### config.mk
export PLATFORM = asap7
export DESIGN_NAME = uart_tx_arbiter_flat
export DESIGN_NICKNAME = d
export VERILOG_FILES = /design/src/rtl/uart_pkg.sv /design/src/rtl/uart_tx_arbiter_if.sv /design/src/rtl/rr_picker.sv /design/src/rtl/uart_tx_arbiter.sv /design/src/flat_wrapper.sv
export SDC_FILE = /design/constraint.sdc
export NUM_CORES = 1
export LEC_CHECK = 0
export BUFFER_PORTS_ARGS = -buffer_cell BUFx4_ASAP7_75t_R
export CORE_MARGIN = 2.5
export CORE_UTILIZATION = 55
export CORNER = TC
export CTS_CLUSTER_DIAMETER = 8
export DETAILED_ROUTE_END_ITERATION = 12
export HOLD_SLACK_MARGIN = 2.0
export PLACE_DENSITY = 0.84
export SLEW_MARGIN = 25
export SYNTH_ARGS = -nofsm -noshare
export SYNTH_HDL_FRONTEND = slang
export SYNTH_SLANG_ARGS = --single-unit
### constraint.sdc
# times in ps, capacitances in fF
create_clock -name clk -period 361 [get_ports clk]
set_input_delay 36.1 -clock clk [delete_from_list [all_inputs] [get_ports clk]]
set_output_delay 36.1 -clock clk [all_outputs]
set_load 0.5 [all_outputs]
### src/rtl/uart_pkg.sv
// uart_pkg: shared FSM state encoding and default byte width for the UART TX arbiter.
// No ports. Build option UART_ARB_LOCK_EN (see uart_tx_arbiter) does not affect this file.
package uart_pkg;
    typedef enum logic [1:0] {IDLE, ISSUE, WAIT} state_t;
    localparam int UART_DATA_W = 8;
endpackage

### src/rtl/uart_tx_arbiter_if.sv
// uart_tx_arbiter_if: producer/transmitter bundle between byte producers and the UART TX arbiter.
// Signals: req/din(/lock) from producers, ack back to them; tx_start/tx_data to the
// transmitter, tx_done from it; grant_id/busy/err status.
// lock exists only when UART_ARB_LOCK_EN is defined.
// Modports: master = producer/transmitter side, slave = arbiter side.
interface uart_tx_arbiter_if
    import uart_pkg::*;
#(
    parameter int NREQ   = 4,
    parameter int DATA_W = UART_DATA_W
);
    localparam int IW = $clog2(NREQ);
    logic [NREQ-1:0]        req;
    logic [NREQ*DATA_W-1:0] din;
`ifdef UART_ARB_LOCK_EN
    logic [NREQ-1:0]        lock;
`endif
    logic [NREQ-1:0]        ack;
    logic                   tx_start;
    logic [DATA_W-1:0]      tx_data;
    logic                   tx_done;
    logic [IW-1:0]          grant_id;
    logic                   busy;
    logic                   err;
`ifdef UART_ARB_LOCK_EN
    modport master (output req, din, lock, tx_done, input ack, tx_start, tx_data, grant_id, busy, err);
    modport slave  (input req, din, lock, tx_done, output ack, tx_start, tx_data, grant_id, busy, err);
`else
    modport master (output req, din, tx_done, input ack, tx_start, tx_data, grant_id, busy, err);
    modport slave  (input req, din, tx_done, output ack, tx_start, tx_data, grant_id, busy, err);
`endif
endinterface

### src/rtl/rr_picker.sv
// rr_picker: combinational round-robin priority encoder.
// Ports: i_req (request vector), i_last (previous owner), o_valid (any request), o_idx (winner).
// Search starts at i_last+1 modulo N; o_idx falls back to i_last when nothing is requested.
module rr_picker #(
    parameter int N = 4,
    localparam int IW = $clog2(N)
) (
    input  logic [N-1:0]  i_req,
    input  logic [IW-1:0] i_last,
    output logic          o_valid,
    output logic [IW-1:0] o_idx
);
    assign o_valid = |i_req;
    // Walk from the farthest candidate to the nearest so the nearest set request wins.
    always_comb begin
        o_idx = i_last;
        for (int k = N; k >= 1; k--) begin
            if (i_req[IW'((int'(i_last) + k) % N)]) o_idx = IW'((int'(i_last) + k) % N);
        end
    end
endmodule

### src/rtl/uart_tx_arbiter.sv
// uart_tx_arbiter: round-robin share of one UART byte transmitter among NREQ producers,
// with a completion watchdog.
// Ports: clk, rst (sync, active high), bus (uart_tx_arbiter_if.slave: req/din/lock/tx_done in,
// ack/tx_start/tx_data/grant_id/busy/err out).
// Build option UART_ARB_LOCK_EN: the owner holding lock keeps the transmitter across bytes.
module uart_tx_arbiter
    import uart_pkg::*;
#(
    parameter int NREQ    = 4,
    parameter int DATA_W  = UART_DATA_W,
    parameter int TIMEOUT = 4096
) (
    input logic              clk,
    input logic              rst,
    uart_tx_arbiter_if.slave bus
);
    localparam int IW = $clog2(NREQ);
    localparam int CW = TIMEOUT > 0 ? $clog2(TIMEOUT + 1) : 1;
    state_t            r_state, w_next;
    logic [NREQ-1:0]   r_ack;
    logic              r_start, r_err;
    logic [DATA_W-1:0] r_tx_data;
    logic [IW-1:0]     r_grant_id, w_pick, w_id;
    logic [CW-1:0]     r_cnt;
    logic              w_valid, w_load, w_err, w_tmo, w_keep;

    rr_picker #(.N(NREQ)) u_pick (
        .i_req   (bus.req),
        .i_last  (r_grant_id),
        .o_valid (w_valid),
        .o_idx   (w_pick)
    );

    assign w_tmo = (TIMEOUT != 0) && (r_cnt == CW'(TIMEOUT));
`ifdef UART_ARB_LOCK_EN
    assign w_keep = bus.lock[r_grant_id] && bus.req[r_grant_id];
`else
    assign w_keep = 1'b0;
`endif

    // w_load marks a grant: latch owner and byte, pulse ack/tx_start next cycle.
    always_comb begin
        w_next = r_state;
        w_load = 1'b0;
        w_id   = r_grant_id;
        w_err  = 1'b0;
        unique case (r_state)
            IDLE: begin
                w_load = w_valid;
                w_id   = w_pick;
                w_next = w_valid ? ISSUE : IDLE;
            end
            ISSUE: w_next = WAIT;
            WAIT: begin
                // Completion beats a simultaneous timeout; lock only applies on completion.
                w_load = bus.tx_done && w_keep;
                w_err  = !bus.tx_done && w_tmo;
                w_next = w_load ? ISSUE : (bus.tx_done || w_tmo) ? IDLE : WAIT;
            end
            default: w_next = IDLE;
        endcase
    end

    always_ff @(posedge clk) begin
        if (rst) begin
            r_state    <= IDLE;
            r_ack      <= '0;
            r_start    <= 1'b0;
            r_tx_data  <= '0;
            r_grant_id <= IW'(NREQ - 1);
            r_err      <= 1'b0;
            r_cnt      <= '0;
        end else begin
            r_state <= w_next;
            r_ack   <= w_load ? NREQ'(1) << w_id : '0;
            r_start <= w_load;
            r_err   <= w_err;
            // Zero outside WAIT, so every WAIT entry starts from 0; saturating count.
            r_cnt   <= (r_state != WAIT) ? '0 : (r_cnt == '1) ? r_cnt : r_cnt + 1'b1;
            if (w_load) begin
                r_grant_id <= w_id;
                r_tx_data  <= bus.din[int'(w_id) * DATA_W +: DATA_W];
            end
        end
    end

    assign bus.ack      = r_ack;
    assign bus.tx_start = r_start;
    assign bus.tx_data  = r_tx_data;
    assign bus.grant_id = r_grant_id;
    assign bus.busy     = (r_state != IDLE);
    assign bus.err      = r_err;
endmodule
### src/flat_wrapper.sv
// flat-port wrapper written by rule: the top's interface ports become plain ports
module uart_tx_arbiter_flat import uart_pkg::*;
#(
    parameter int NREQ    = 4,
    parameter int DATA_W  = UART_DATA_W,
    parameter int TIMEOUT = 4096
)
  (clk, rst, bus_req, bus_din, bus_tx_done, bus_ack, bus_tx_start, bus_tx_data, bus_grant_id, bus_busy, bus_err);
  uart_tx_arbiter_if #(.NREQ(NREQ), .DATA_W(DATA_W)) bus_i ();
  input logic clk;
  input logic rst;
  input wire logic [$bits(bus_i.req)-1:0] bus_req;
  input wire logic [$bits(bus_i.din)-1:0] bus_din;
  input wire logic [$bits(bus_i.tx_done)-1:0] bus_tx_done;
  output wire logic [$bits(bus_i.ack)-1:0] bus_ack;
  output wire logic [$bits(bus_i.tx_start)-1:0] bus_tx_start;
  output wire logic [$bits(bus_i.tx_data)-1:0] bus_tx_data;
  output wire logic [$bits(bus_i.grant_id)-1:0] bus_grant_id;
  output wire logic [$bits(bus_i.busy)-1:0] bus_busy;
  output wire logic [$bits(bus_i.err)-1:0] bus_err;
  assign bus_i.req = bus_req;
  assign bus_i.din = bus_din;
  assign bus_i.tx_done = bus_tx_done;
  assign bus_ack = bus_i.ack;
  assign bus_tx_start = bus_i.tx_start;
  assign bus_tx_data = bus_i.tx_data;
  assign bus_grant_id = bus_i.grant_id;
  assign bus_busy = bus_i.busy;
  assign bus_err = bus_i.err;
  uart_tx_arbiter #(.NREQ(NREQ), .DATA_W(DATA_W), .TIMEOUT(TIMEOUT)) u_core (.clk(clk), .rst(rst), .bus(bus_i));
endmodule
==> impl_metrics.py, run 1 <==
metrics = {
    "outcome": {
        "run_status": "complete, no violations",
    },
    "layout": {
        "antenna_cells": 0,
        "post_route_cells_drive_above_1_share_pct": 40.7,
        "fin_nets": 355,
        "syn_to_final_growth_pct": 24.4,
        "finish.instance_area_um2": 38.9,
        "num-fill-cells": 302,
    },
    "placement": {
        "pre_cts_slack_ps": 60.2,
        "buffer_ports.inserted": 55,
        "dp.final_hpwl_um": 549,
        "placed_area_um2": 37.8,
        "place.gp.congestion": 0.544,
    },
    "clock_tree": {
        "root_buffer": "BUFx2",
        "ctsLongestPathBuffers": 2,
        "tritoncts.num_buffers": 5,
        "cts_sinks": 31,
        "latest_clock_arrival_within_the_worst_skew_pair_ps": 51,
        "cts_htree_levels": 2,
        "cts_post_setup_buffers_inserted": 0,
        "worst_setup_hold_path_clk_slew_ps": 31,
        "tritoncts_clock_tree": "done",
    },
    "critical_path": {
        "worstSetupPathType": "reg2reg",
        "crit_path_start": "u_core.bus.grant_id[1]$_SDFFE_PP1P_",
        "crit_fanout": 33,
        "critical_path.startpoint_type": "flop",
        "worst_r2r_startpoint": "u_core.bus.grant_id[1]$_SDFFE_PP1P_",
        "endpoint_arrival_time_on_the_critical_path_ps": 363,
        "critPathCaptureType": "flop",
        "worst_ep_required_time_ps": 409,
        "reg2reg_depth": 6,
    },
    "synthesis": {
        "yosysTopAreaCellShare_pct": 28.9,
        "syn-num-nets": 303,
        "yosys-top-cells-area": "DFFHQNx1, NAND2x1, AND2x2",
        "number_of_storage_elements_in_the_synthesis_netlist": 31,
        "netlist_area_um2": 31.3,
        "ys_warn_count": 1,
        "syn_area_per_cell_um2": 0.119,
        "synth_top_area_cell": "DFFHQNx1",
        "synthCells": 264,
        "ys_seq_area_share_pct": 28.9,
        "synthDistinctLibCells": 29,
    },
    "power_and_ir_drop": {
        "power_density_mw_per_mm2": 11000,
        "totalPowerFinal_w": 0.000427,
        "cellLeakagePower_nw": 35.2,
        "max-vdd-ir-drop_mv": 3.27,
    },
    "drt": {
        "drt_pass1_iterations": 4,
        "num_vias": 2506,
        "detail-route-antenna-nets": 0,
        "wl_final_um": 697,
        "detail_route.wl_per_cell_um": 1.88,
        "drc_violations": 0,
        "via_per_inst": 6.75,
        "drtIter0Drc": 112,
    },
    "flow_run": {
        "maxCapViolations": 0,
    },
    "die": {
        "fp.dieH_um": 12.5,
        "core_region_area_um2": 54.7,
        "die_x_um": 12.5,
        "design.die.area_um2": 157,
        "ios": 56,
        "std_cell_rows": 27,
        "start_util_pct": 57.2,
    },
    "global_routing": {
        "via_count_of_the_first_global_routing_pass": 2326,
        "grt_start_max_net_pins": 42,
        "globalRouteOverflowTotal": 0,
        "grt.total_usage_pct": 5.33,
        "m4_usage_pct": 2.54,
        "global_route_wire_length_before_repair_mm": 1.12,
        "grt_use_m2_pct": 10.7,
        "grtUsagem3_pct": 9.26,
        "grt-busiest-layer": "M2",
    },
    "hold_path": {
        "hold_path.startpoint": "bus_tx_done",
        "hold-path-cell-count": 3,
        "worst_hold_path_type": "in2reg",
    },
    "sta": {
        "accumulated_negative_setup_slack_ps": 0,
        "worst-slew-pin-transition_ps": 106,
        "final.period_utilization_pct": 87.1,
        "finalWorstSetupSlack_ps": 46.7,
        "report.final.slew_viol_count": 0,
        "number_of_failing_hold_endpoints_at_the_final_stage": 0,
        "period_minus_slack_ps": 314,
        "timing.max_slew.rel_slack_pct": 66.9,
        "clock.fmax_ghz": 3.18,
        "setup_viol_count_final": 0,
        "rsz0062_at_grt": "no",
        "finalClockSkew_ps": 4.22,
        "finalHoldWorstSlack_ps": 6.50,
    },
}
path summary, 6_finish.rpt:
path | endpoint | slack [ps]
min reg2reg | u_core.bus.tx_data[4]$_SDFFE_PP0P_ | 70
min | u_core.bus.err$_SDFF_PP0_ | 6
max | u_core.bus.tx_data[3]$_SDFFE_PP0P_ | 47
max reg2reg | u_core.bus.tx_data[3]$_SDFFE_PP0P_ | 47
state kept, by name (all words and copies together), names as in the netlist:
| register | flops |
|---|---|
| u_core.bus.tx_data | 8 |
| u_core.bus.ack | 4 |
| u_core.r_cnt | 13 |
| u_core.r_state | 2 |
| u_core.bus.err | 1 |
| u_core.bus.grant_id | 2 |
| u_core.bus.tx_start | 1 |
metal layers:
layer	routed length, um	vias to the layer above
M6	0	0
M5	67	0
M4	79	48
M3	294	156
M1	-	1027
M2	255	1275
M7	0	-
cells in the mapped netlist:
| library cell | instances |
|---|---|
| AND2x2 | 29 |
| AND2x4 | 1 |
| AND3x1 | 16 |
| AND4x1 | 9 |
| AND5x1 | 2 |
| AO21x1 | 4 |
| AO221x1 | 8 |
| AO31x2 | 1 |
| AO32x1 | 1 |
| AOI21x1 | 1 |
| AOI221x1 | 1 |
| AOI22x1 | 16 |
| BUFx2 | 13 |
| BUFx3 | 2 |
| DFFHQNx1 | 31 |
| INVx1 | 25 |
| INVx3 | 1 |
| NAND2x1 | 40 |
| NOR2x1 | 7 |
| NOR3x1 | 1 |
| OA211x2 | 10 |
| OA21x2 | 10 |
| OAI21x1 | 3 |
| OR2x2 | 2 |
| OR3x1 | 17 |
| OR4x1 | 5 |
| OR5x1 | 1 |
| XNOR2x2 | 3 |
| XOR2x2 | 4 |
layout by cell type (no fill, tap or decap), drive strengths merged, types with 2 or more instances in the layout:
master	instances
AND2	30
AND3	16
AND4	9
AND5	2
AO21	4
AO221	8
AOI22	16
BUF	68
DFFHQN	31
INV	26
NAND2	40
NOR2	7
OA21	10
OA211	10
OAI21	3
OR2	2
OR3	17
OR4	5
XNOR2	3
XOR2	4
cell families after synthesis:
family / synth area share, %
AOI/OAI and AO/OA: 22.5
buffers and inverters: 7.31
and+or+nand+nor: 37.7
xor gates and xnor gates: 3.59
DFF: 28.9
critical path: stages (launching register included):
cell,delay (ps)
DFFHQNx1,74
INVx1,25
OR4x1,39
BUFx3,48
OA211x2,61
OA21x2,25
AO221x1,30
metrics by stage:
step,utilization (%),cells
2_1_floorplan,-,264
3_3_place_gp,69.0,362
3_5_place_dp,69.0,362
4_1_cts,71.1,371
5_1_grt,71.1,371
6_report,71.1,371
final cells by class:
cell class / count / area (um^2) / area share, %
Multi-Input combinational cell: 192 / 20.0 / 51.3
Tap cell: 54 / 1.57 / 4.04
Sequential cell: 31 / 9.04 / 23.2
Inverter: 26 / 1.17 / 3.00
Timing Repair Buffer: 60 / 6.09 / 15.7
Clock buffer: 8 / 1.08 / 2.77
where the power goes:
group          total [W]  switching (W)  internal [W]
Combinational   0.000203       0.000100      0.000103
Clock          0.0000921      0.0000364     0.0000557
Sequential      0.000131     0.00000714      0.000124
repair_timing:
item	in CTS	in global routing
endpoints found under the hold margin	1	0
resized for setup	0	0
hold buffers	1	0
Note: power is estimated with default switching activity, not from simulation.
==> inputs of run 2 (changes only) <==
ABC_AREA = 1   (was unset)
==> run 2 against run 1 <==
  * Clock power is 28% higher
  * Setup slack worse by 15 ps
  * Register-to-register slack lost 15 ps
  * Final cell count grew 0.54%
  * Area after synthesis down 2.1%
  * Total power rose by 52%
  * Combinational power is 90% higher
  * Critical path type unchanged
  * Largest power group unchanged
  * Highest routed layer unchanged
==> impl_metrics.py, run 2 <==
metrics = {
    "hold_path": {
        "hold_path.startpoint": "bus_tx_done",
        "worst_hold_path_type": "in2reg",
        "hold-path-cell-count": 3,
    },
    "layout": {
        "syn_to_final_growth_pct": 28.8,
        "most-common-layout-cells": "BUFx4, INVx1, OAI21x1, DFFHQNx1, NAND2x1",
        "multi_input_area_um2": 18.6,
        "fin_nets": 359,
        "registers.top_by_ff_count": "u_core.r_cnt",
        "largest_reg_flops": 13,
        "num-fill-cells": 277,
        "post_route_cells_drive_above_1_share_pct": 36.4,
        "stdcell_count": 373,
        "final-seq-area_um2": 9.05,
        "antenna_cells": 0,
        "layout_commonest_cell": "BUFx4",
        "utilization_after_layout_pct": 76.0,
    },
    "critical_path": {
        "reg2reg_depth": 11,
        "worstSetupPathType": "reg2reg",
        "worst_r2r_startpoint": "u_core.bus.grant_id[0]$_SDFFE_PP1P_",
        "crit_path_start": "u_core.bus.grant_id[0]$_SDFFE_PP1P_",
        "critPathCaptureType": "flop",
        "crit_fanout": 10,
        "worst_ep_required_time_ps": 399,
        "critical_path.startpoint_type": "flop",
        "endpoint_arrival_time_on_the_critical_path_ps": 368,
    },
    "clock_tree": {
        "tritoncts_clock_tree": "done",
        "worst_setup_hold_path_clk_slew_ps": 33,
        "root_buffer": "BUFx2",
        "cts_htree_levels": 2,
        "latest_clock_arrival_within_the_worst_skew_pair_ps": 52,
        "cts_sinks": 31,
        "ctsLongestPathBuffers": 2,
        "tritoncts.num_buffers": 5,
    },
    "global_routing": {
        "grt.total_usage_pct": 5.08,
        "via_count_of_the_first_global_routing_pass": 2191,
        "globalRouteOverflowTotal": 0,
        "global_route_wire_length_before_repair_mm": 1.01,
        "grt_start_max_net_pins": 14,
    },
    "drt": {
        "detail_route.wl_per_cell_um": 1.68,
        "drt_pass1_iterations": 4,
        "dr_wl_m3_um": 273,
        "sum_of_m4_wire_segment_lengths_after_detailed_routing_um": 109,
        "wl_final_um": 628,
        "drtIter0Drc": 33,
        "maxUsedRoutingLayer": "M5",
        "num_vias": 2224,
        "detail-route-antenna-nets": 0,
        "via_per_inst": 5.96,
        "drc_violations": 0,
        "wl_m2_um": 211,
    },
    "sta": {
        "report.final.slew_viol_count": 0,
        "finalHoldWorstSlack_ps": 8.56,
        "period_minus_slack_ps": 330,
        "timing.max_slew.rel_slack_pct": 55.2,
        "setup_viol_count_final": 0,
        "rsz0062_at_grt": "no",
        "worst-slew-pin-transition_ps": 143,
        "number_of_failing_hold_endpoints_at_the_final_stage": 0,
        "final.period_utilization_pct": 91.3,
        "finalClockSkew_ps": 5.53,
        "clock.fmax_ghz": 3.03,
    },
    "synthesis": {
        "ys_seq_area_share_pct": 29.5,
        "synth_ff_type": "DFFHQNx1",
        "yosysTopAreaCellShare_pct": 29.5,
        "ys_warn_count": 1,
        "post_synth_most_frequent_cells": "INVx1, OAI21x1, DFFHQNx1",
        "postSynth.asyncResetShare_pct": 0,
        "yosys-top-cells-area": "DFFHQNx1, OAI21x1, NAND2x1",
        "netlist_area_um2": 30.6,
        "syn_area_per_cell_um2": 0.121,
        "number_of_storage_elements_in_the_synthesis_netlist": 31,
        "yosysMostFrequentCell": "INVx1",
        "synthCells": 253,
        "synth_top_area_cell": "DFFHQNx1",
        "synthDistinctLibCells": 26,
        "syn-num-nets": 292,
    },
    "power_and_ir_drop": {
        "max-vdd-ir-drop_mv": 6.04,
        "totalPowerFinal_w": 0.000651,
        "power_density_mw_per_mm2": 16500,
        "cellLeakagePower_nw": 35.4,
    },
    "flow_run": {
        "maxCapViolations": 0,
    },
    "placement": {
        "numPlacedInstances": 361,
        "buffer_ports.inserted": 55,
        "place.gp.congestion": 0.549,
        "dp.final_hpwl_um": 526,
    },
    "die": {
        "core_region_area_um2": 51.9,
        "die_x_um": 12.5,
        "design.die.area_um2": 155,
        "fp.dieH_um": 12.5,
        "std_cell_rows": 26,
        "start_util_pct": 59.0,
        "ios": 56,
    },
    "outcome": {
        "run_status": "complete, no violations",
    },
}
run 2: where the power goes:
part           total [W]  internal (W)  switching [W]
Combinational   0.000385      0.000168       0.000217
Sequential      0.000147      0.000138     0.00000850
Clock           0.000118     0.0000804      0.0000380
Total           0.000651      0.000387       0.000264
run 2: path summary, 6_finish.rpt:
| path | end | slack, ps |
|---|---|---|
| min reg2reg | u_core.r_cnt[12]$_SDFFE_PP0N_ | 53 |
| max reg2reg | u_core.bus.tx_data[5]$_SDFFE_PP0P_ | 31 |
| max | u_core.bus.tx_data[5]$_SDFFE_PP0P_ | 31 |
| min | u_core.bus.err$_SDFF_PP0_ | 9 |
run 2: through the flow:
stage	setup TNS, ps	instance area [um^2]	setup slack [ps]
after CTS	0	39.2	6.79
after detailed placement	-30.4	37.5	-4.29
final	0	39.5	31.2
after global placement	0	37.5	0.770
after floorplan	0	30.6	38.7
after global routing	0	39.5	17.5
run 2: cell families after synthesis:
| family | share of synthesized area, % |
|---|---|
| and+or+nand+nor | 29.4 |
| xor gates and xnor gates | 5.24 |
| DFF | 29.5 |
| AOI/OAI and AO/OA | 25.7 |
| buffers and inverters | 10.2 |
run 2: layer usage:
layer / vias to the layer above / track usage (%)
M1: 933 / -
M2: 1135 / 9.20
M3: 128 / 9.40
M4: 28 / 4.85
M5: 0 / 1.60
M6: 0 / 0
M7: - / 0
run 2: repair_timing:
item | 4_1_cts | 5_1_grt
hold buffers | 1 | 0
pin swaps | 1 | 1
gates cloned | 1 | 0
gates resized for setup | 1 | 1
setup buffers | 0 | 2
endpoints found under the hold margin | 1 | 0
setup endpoints to repair | 8 | 8
run 2: worst max-delay path: stages, from the launching register on:
cell and delay (ps):
DFFHQNx2 68, BUFx6f 25, XNOR2x2 38, OAI21x1 23
NAND2x2 19, INVx2 10, OAI21x1 11, AOI21x1 25
NOR2x2 39, AND2x4 29, NOR2x1 12, OAI21x1 13
run 2: layout make-up:
| cell class | instances | area share, % |
|---|---|---|
| timing repair buffer | 68 | 17.2 |
| inverter | 44 | 5.14 |
| multi-input combinational | 170 | 47.2 |
| tap | 52 | 3.84 |
| clock buffer | 8 | 3.66 |
| sequential | 31 | 22.9 |
==> inputs of run 3 (changes only) <==
CORE_UTILIZATION = 30   (was 55)
PLACE_DENSITY = 0.53   (was 0.84)
==> run 3 against run 2 <==
  * Combinational power fell by 2%
  * Largest power group unchanged
  * Largest cell class unchanged
  * Register-to-register slack got worse by 3 ps
  * Critical endpoint is now u_core.bus.tx_data[1]$_SDFFE_PP0P_
  * Die area rose by 47%
  * Setup slack got worse by 2.8 ps
  * Sequential cell count did not move
==> impl_metrics.py, run 3 (same netlist as run 2, synthesis figures left out) <==
metrics = {
    "clock_tree": {
        "ctsLongestPathBuffers": 2,
        "worst_setup_hold_path_clk_slew_ps": 32,
        "cts_sinks": 31,
        "latest_clock_arrival_within_the_worst_skew_pair_ps": 51,
        "root_buffer": "BUFx2",
        "cts_htree_levels": 2,
        "tritoncts_clock_tree": "done",
        "tritoncts.num_buffers": 5,
        "cts_post_setup_buffers_inserted": 0,
    },
    "critical_path": {
        "worst_r2r_startpoint": "u_core.bus.grant_id[1]$_SDFFE_PP1P_",
        "critical_path.startpoint_type": "flop",
        "crit_path_start": "u_core.bus.grant_id[1]$_SDFFE_PP1P_",
        "crit_fanout": 11,
        "worstSetupPathType": "reg2reg",
        "worst_ep_required_time_ps": 399,
        "r2r_slack_ps": 28,
        "worstReg2RegEnd": "u_core.bus.tx_data[1]$_SDFFE_PP0P_",
        "reg2reg_depth": 10,
        "endpoint_arrival_time_on_the_critical_path_ps": 371,
        "critPathCaptureType": "flop",
    },
    "placement": {
        "pre_cts_slack_ps": 28.0,
        "place.gp.congestion": 0.521,
        "numPlacedInstances": 380,
        "dp.final_hpwl_um": 562,
        "buffer_ports.inserted": 55,
    },
    "layout": {
        "num-fill-cells": 522,
        "utilization_after_layout_pct": 40.0,
        "registers.top_by_ff_count": "u_core.r_cnt",
        "antenna_cells": 0,
        "layout_commonest_cell": "BUFx4",
        "largest_reg_flops": 13,
        "stdcell_count": 389,
        "post_route_cells_drive_above_1_share_pct": 35.3,
        "syn_to_final_growth_pct": 27.5,
        "most-common-layout-cells": "BUFx4, INVx1, OAI21x1, DFFHQNx1, NAND2x1",
        "fin_nets": 355,
    },
    "sta": {
        "finalHoldWorstSlack_ps": 7.41,
        "rsz0062_at_grt": "no",
        "timing.max_slew.rel_slack_pct": 55.2,
        "accumulated_negative_setup_slack_ps": 0,
        "final.period_utilization_pct": 92.1,
        "number_of_failing_hold_endpoints_at_the_final_stage": 0,
        "clock.fmax_ghz": 3.01,
        "setup_viol_count_final": 0,
        "worst-slew-pin-transition_ps": 143,
        "finalWorstSetupSlack_ps": 28.4,
        "report.final.slew_viol_count": 0,
        "period_minus_slack_ps": 333,
        "finalClockSkew_ps": 3.92,
    },
    "flow_run": {
        "maxCapViolations": 0,
    },
    "global_routing": {
        "globalRouteOverflowTotal": 0,
        "grt_start_max_net_pins": 14,
        "global_route_wire_length_before_repair_mm": 1.05,
        "grt.total_usage_pct": 3.56,
        "via_count_of_the_first_global_routing_pass": 2093,
    },
    "outcome": {
        "run_status": "complete, no violations",
    },
    "die": {
        "ios": 56,
        "std_cell_rows": 36,
        "start_util_pct": 31.4,
        "die_x_um": 15.1,
        "core_region_area_um2": 97.6,
        "design.die.area_um2": 228,
        "fp.dieH_um": 15.1,
    },
    "drt": {
        "num_vias": 2066,
        "drc_violations": 0,
        "detail_route.wl_per_cell_um": 1.67,
        "drtIter0Drc": 26,
        "via_per_inst": 5.31,
        "detail-route-antenna-nets": 0,
        "drt_pass1_iterations": 2,
        "wl_final_um": 648,
    },
    "power_and_ir_drop": {
        "max-vdd-ir-drop_mv": 2.88,
        "cellLeakagePower_nw": 33.9,
        "power_density_mw_per_mm2": 15200,
    },
    "hold_path": {
        "hold_end": "u_core.bus.err$_SDFF_PP0_",
        "hold_path.startpoint": "bus_tx_done",
        "hold-path-cell-count": 3,
        "worst_hold_path_type": "in2reg",
    },
}
-- run 3: area by class of cell --
class                      instances  area [um^2]  share of cell area, %
clock buffer                       7        0.685                   1.76
clock inverter                     1       0.0729                  0.187
inverter                          44         2.03                   5.19
multi-input combinational        169         18.5                   47.3
sequential                        31         9.04                   23.2
tap                               72         2.10                   5.38
timing repair buffer              65         6.65                   17.0
-- run 3: per-stage QoR --
step,instance area [um^2],total power [W]
3_3_place_gp,38.2,0.000535
2_1_floorplan,30.6,0.000461
4_1_cts,39.0,0.000601
6_report,39.0,0.000593
5_1_grt,39.0,0.000623
3_5_place_dp,38.2,0.000534
-- run 3: routing by layer --
metal	GRT usage, %	routed length [um]	vias to the layer above
M4	3.54	103	27
M2	6.99	257	1021
M7	0	0	-
M5	1.28	33	0
M1	-	-	924
M3	5.88	255	94
M6	0	0	0
-- run 3: worst max-delay path by stage --
stage                                               endpoint  cells past startpoint
after detailed placement  u_core.bus.tx_data[0]$_SDFFE_PP0P_                     10
after floorplan           u_core.bus.tx_data[0]$_SDFFE_PP0P_                     12
after CTS                 u_core.bus.tx_data[6]$_SDFFE_PP0P_                     10
final                     u_core.bus.tx_data[1]$_SDFFE_PP0P_                     10
after global routing      u_core.bus.tx_data[6]$_SDFFE_PP0P_                     10
after global placement    u_core.bus.tx_data[0]$_SDFFE_PP0P_                     10
-- run 3: what timing repair did --
action                                 in CTS  in global routing
endpoints found under the hold margin       1                  0
gates resized for setup                     0                  0
hold buffers                                1                  0
-- run 3: critical path, cell delays in order, from the launching register on --
cell      delay (ps)
DFFHQNx1          83
XNOR2x2           54
OAI21x1           18
NAND2x2           15
AOI21x1           27
NOR3x2            22
NOR2x2            22
BUFx6f            28
AND2x4            22
NOR2x1            11
OAI21x1           12
-- run 3: power by group --
part | switching [W] | internal (W) | total [W]
combinational | 0.000209 | 0.000168 | 0.000377
clock | 0.0000370 | 0.0000318 | 0.0000688
sequential | 0.00000904 | 0.000138 | 0.000147
total | 0.000255 | 0.000337 | 0.000593
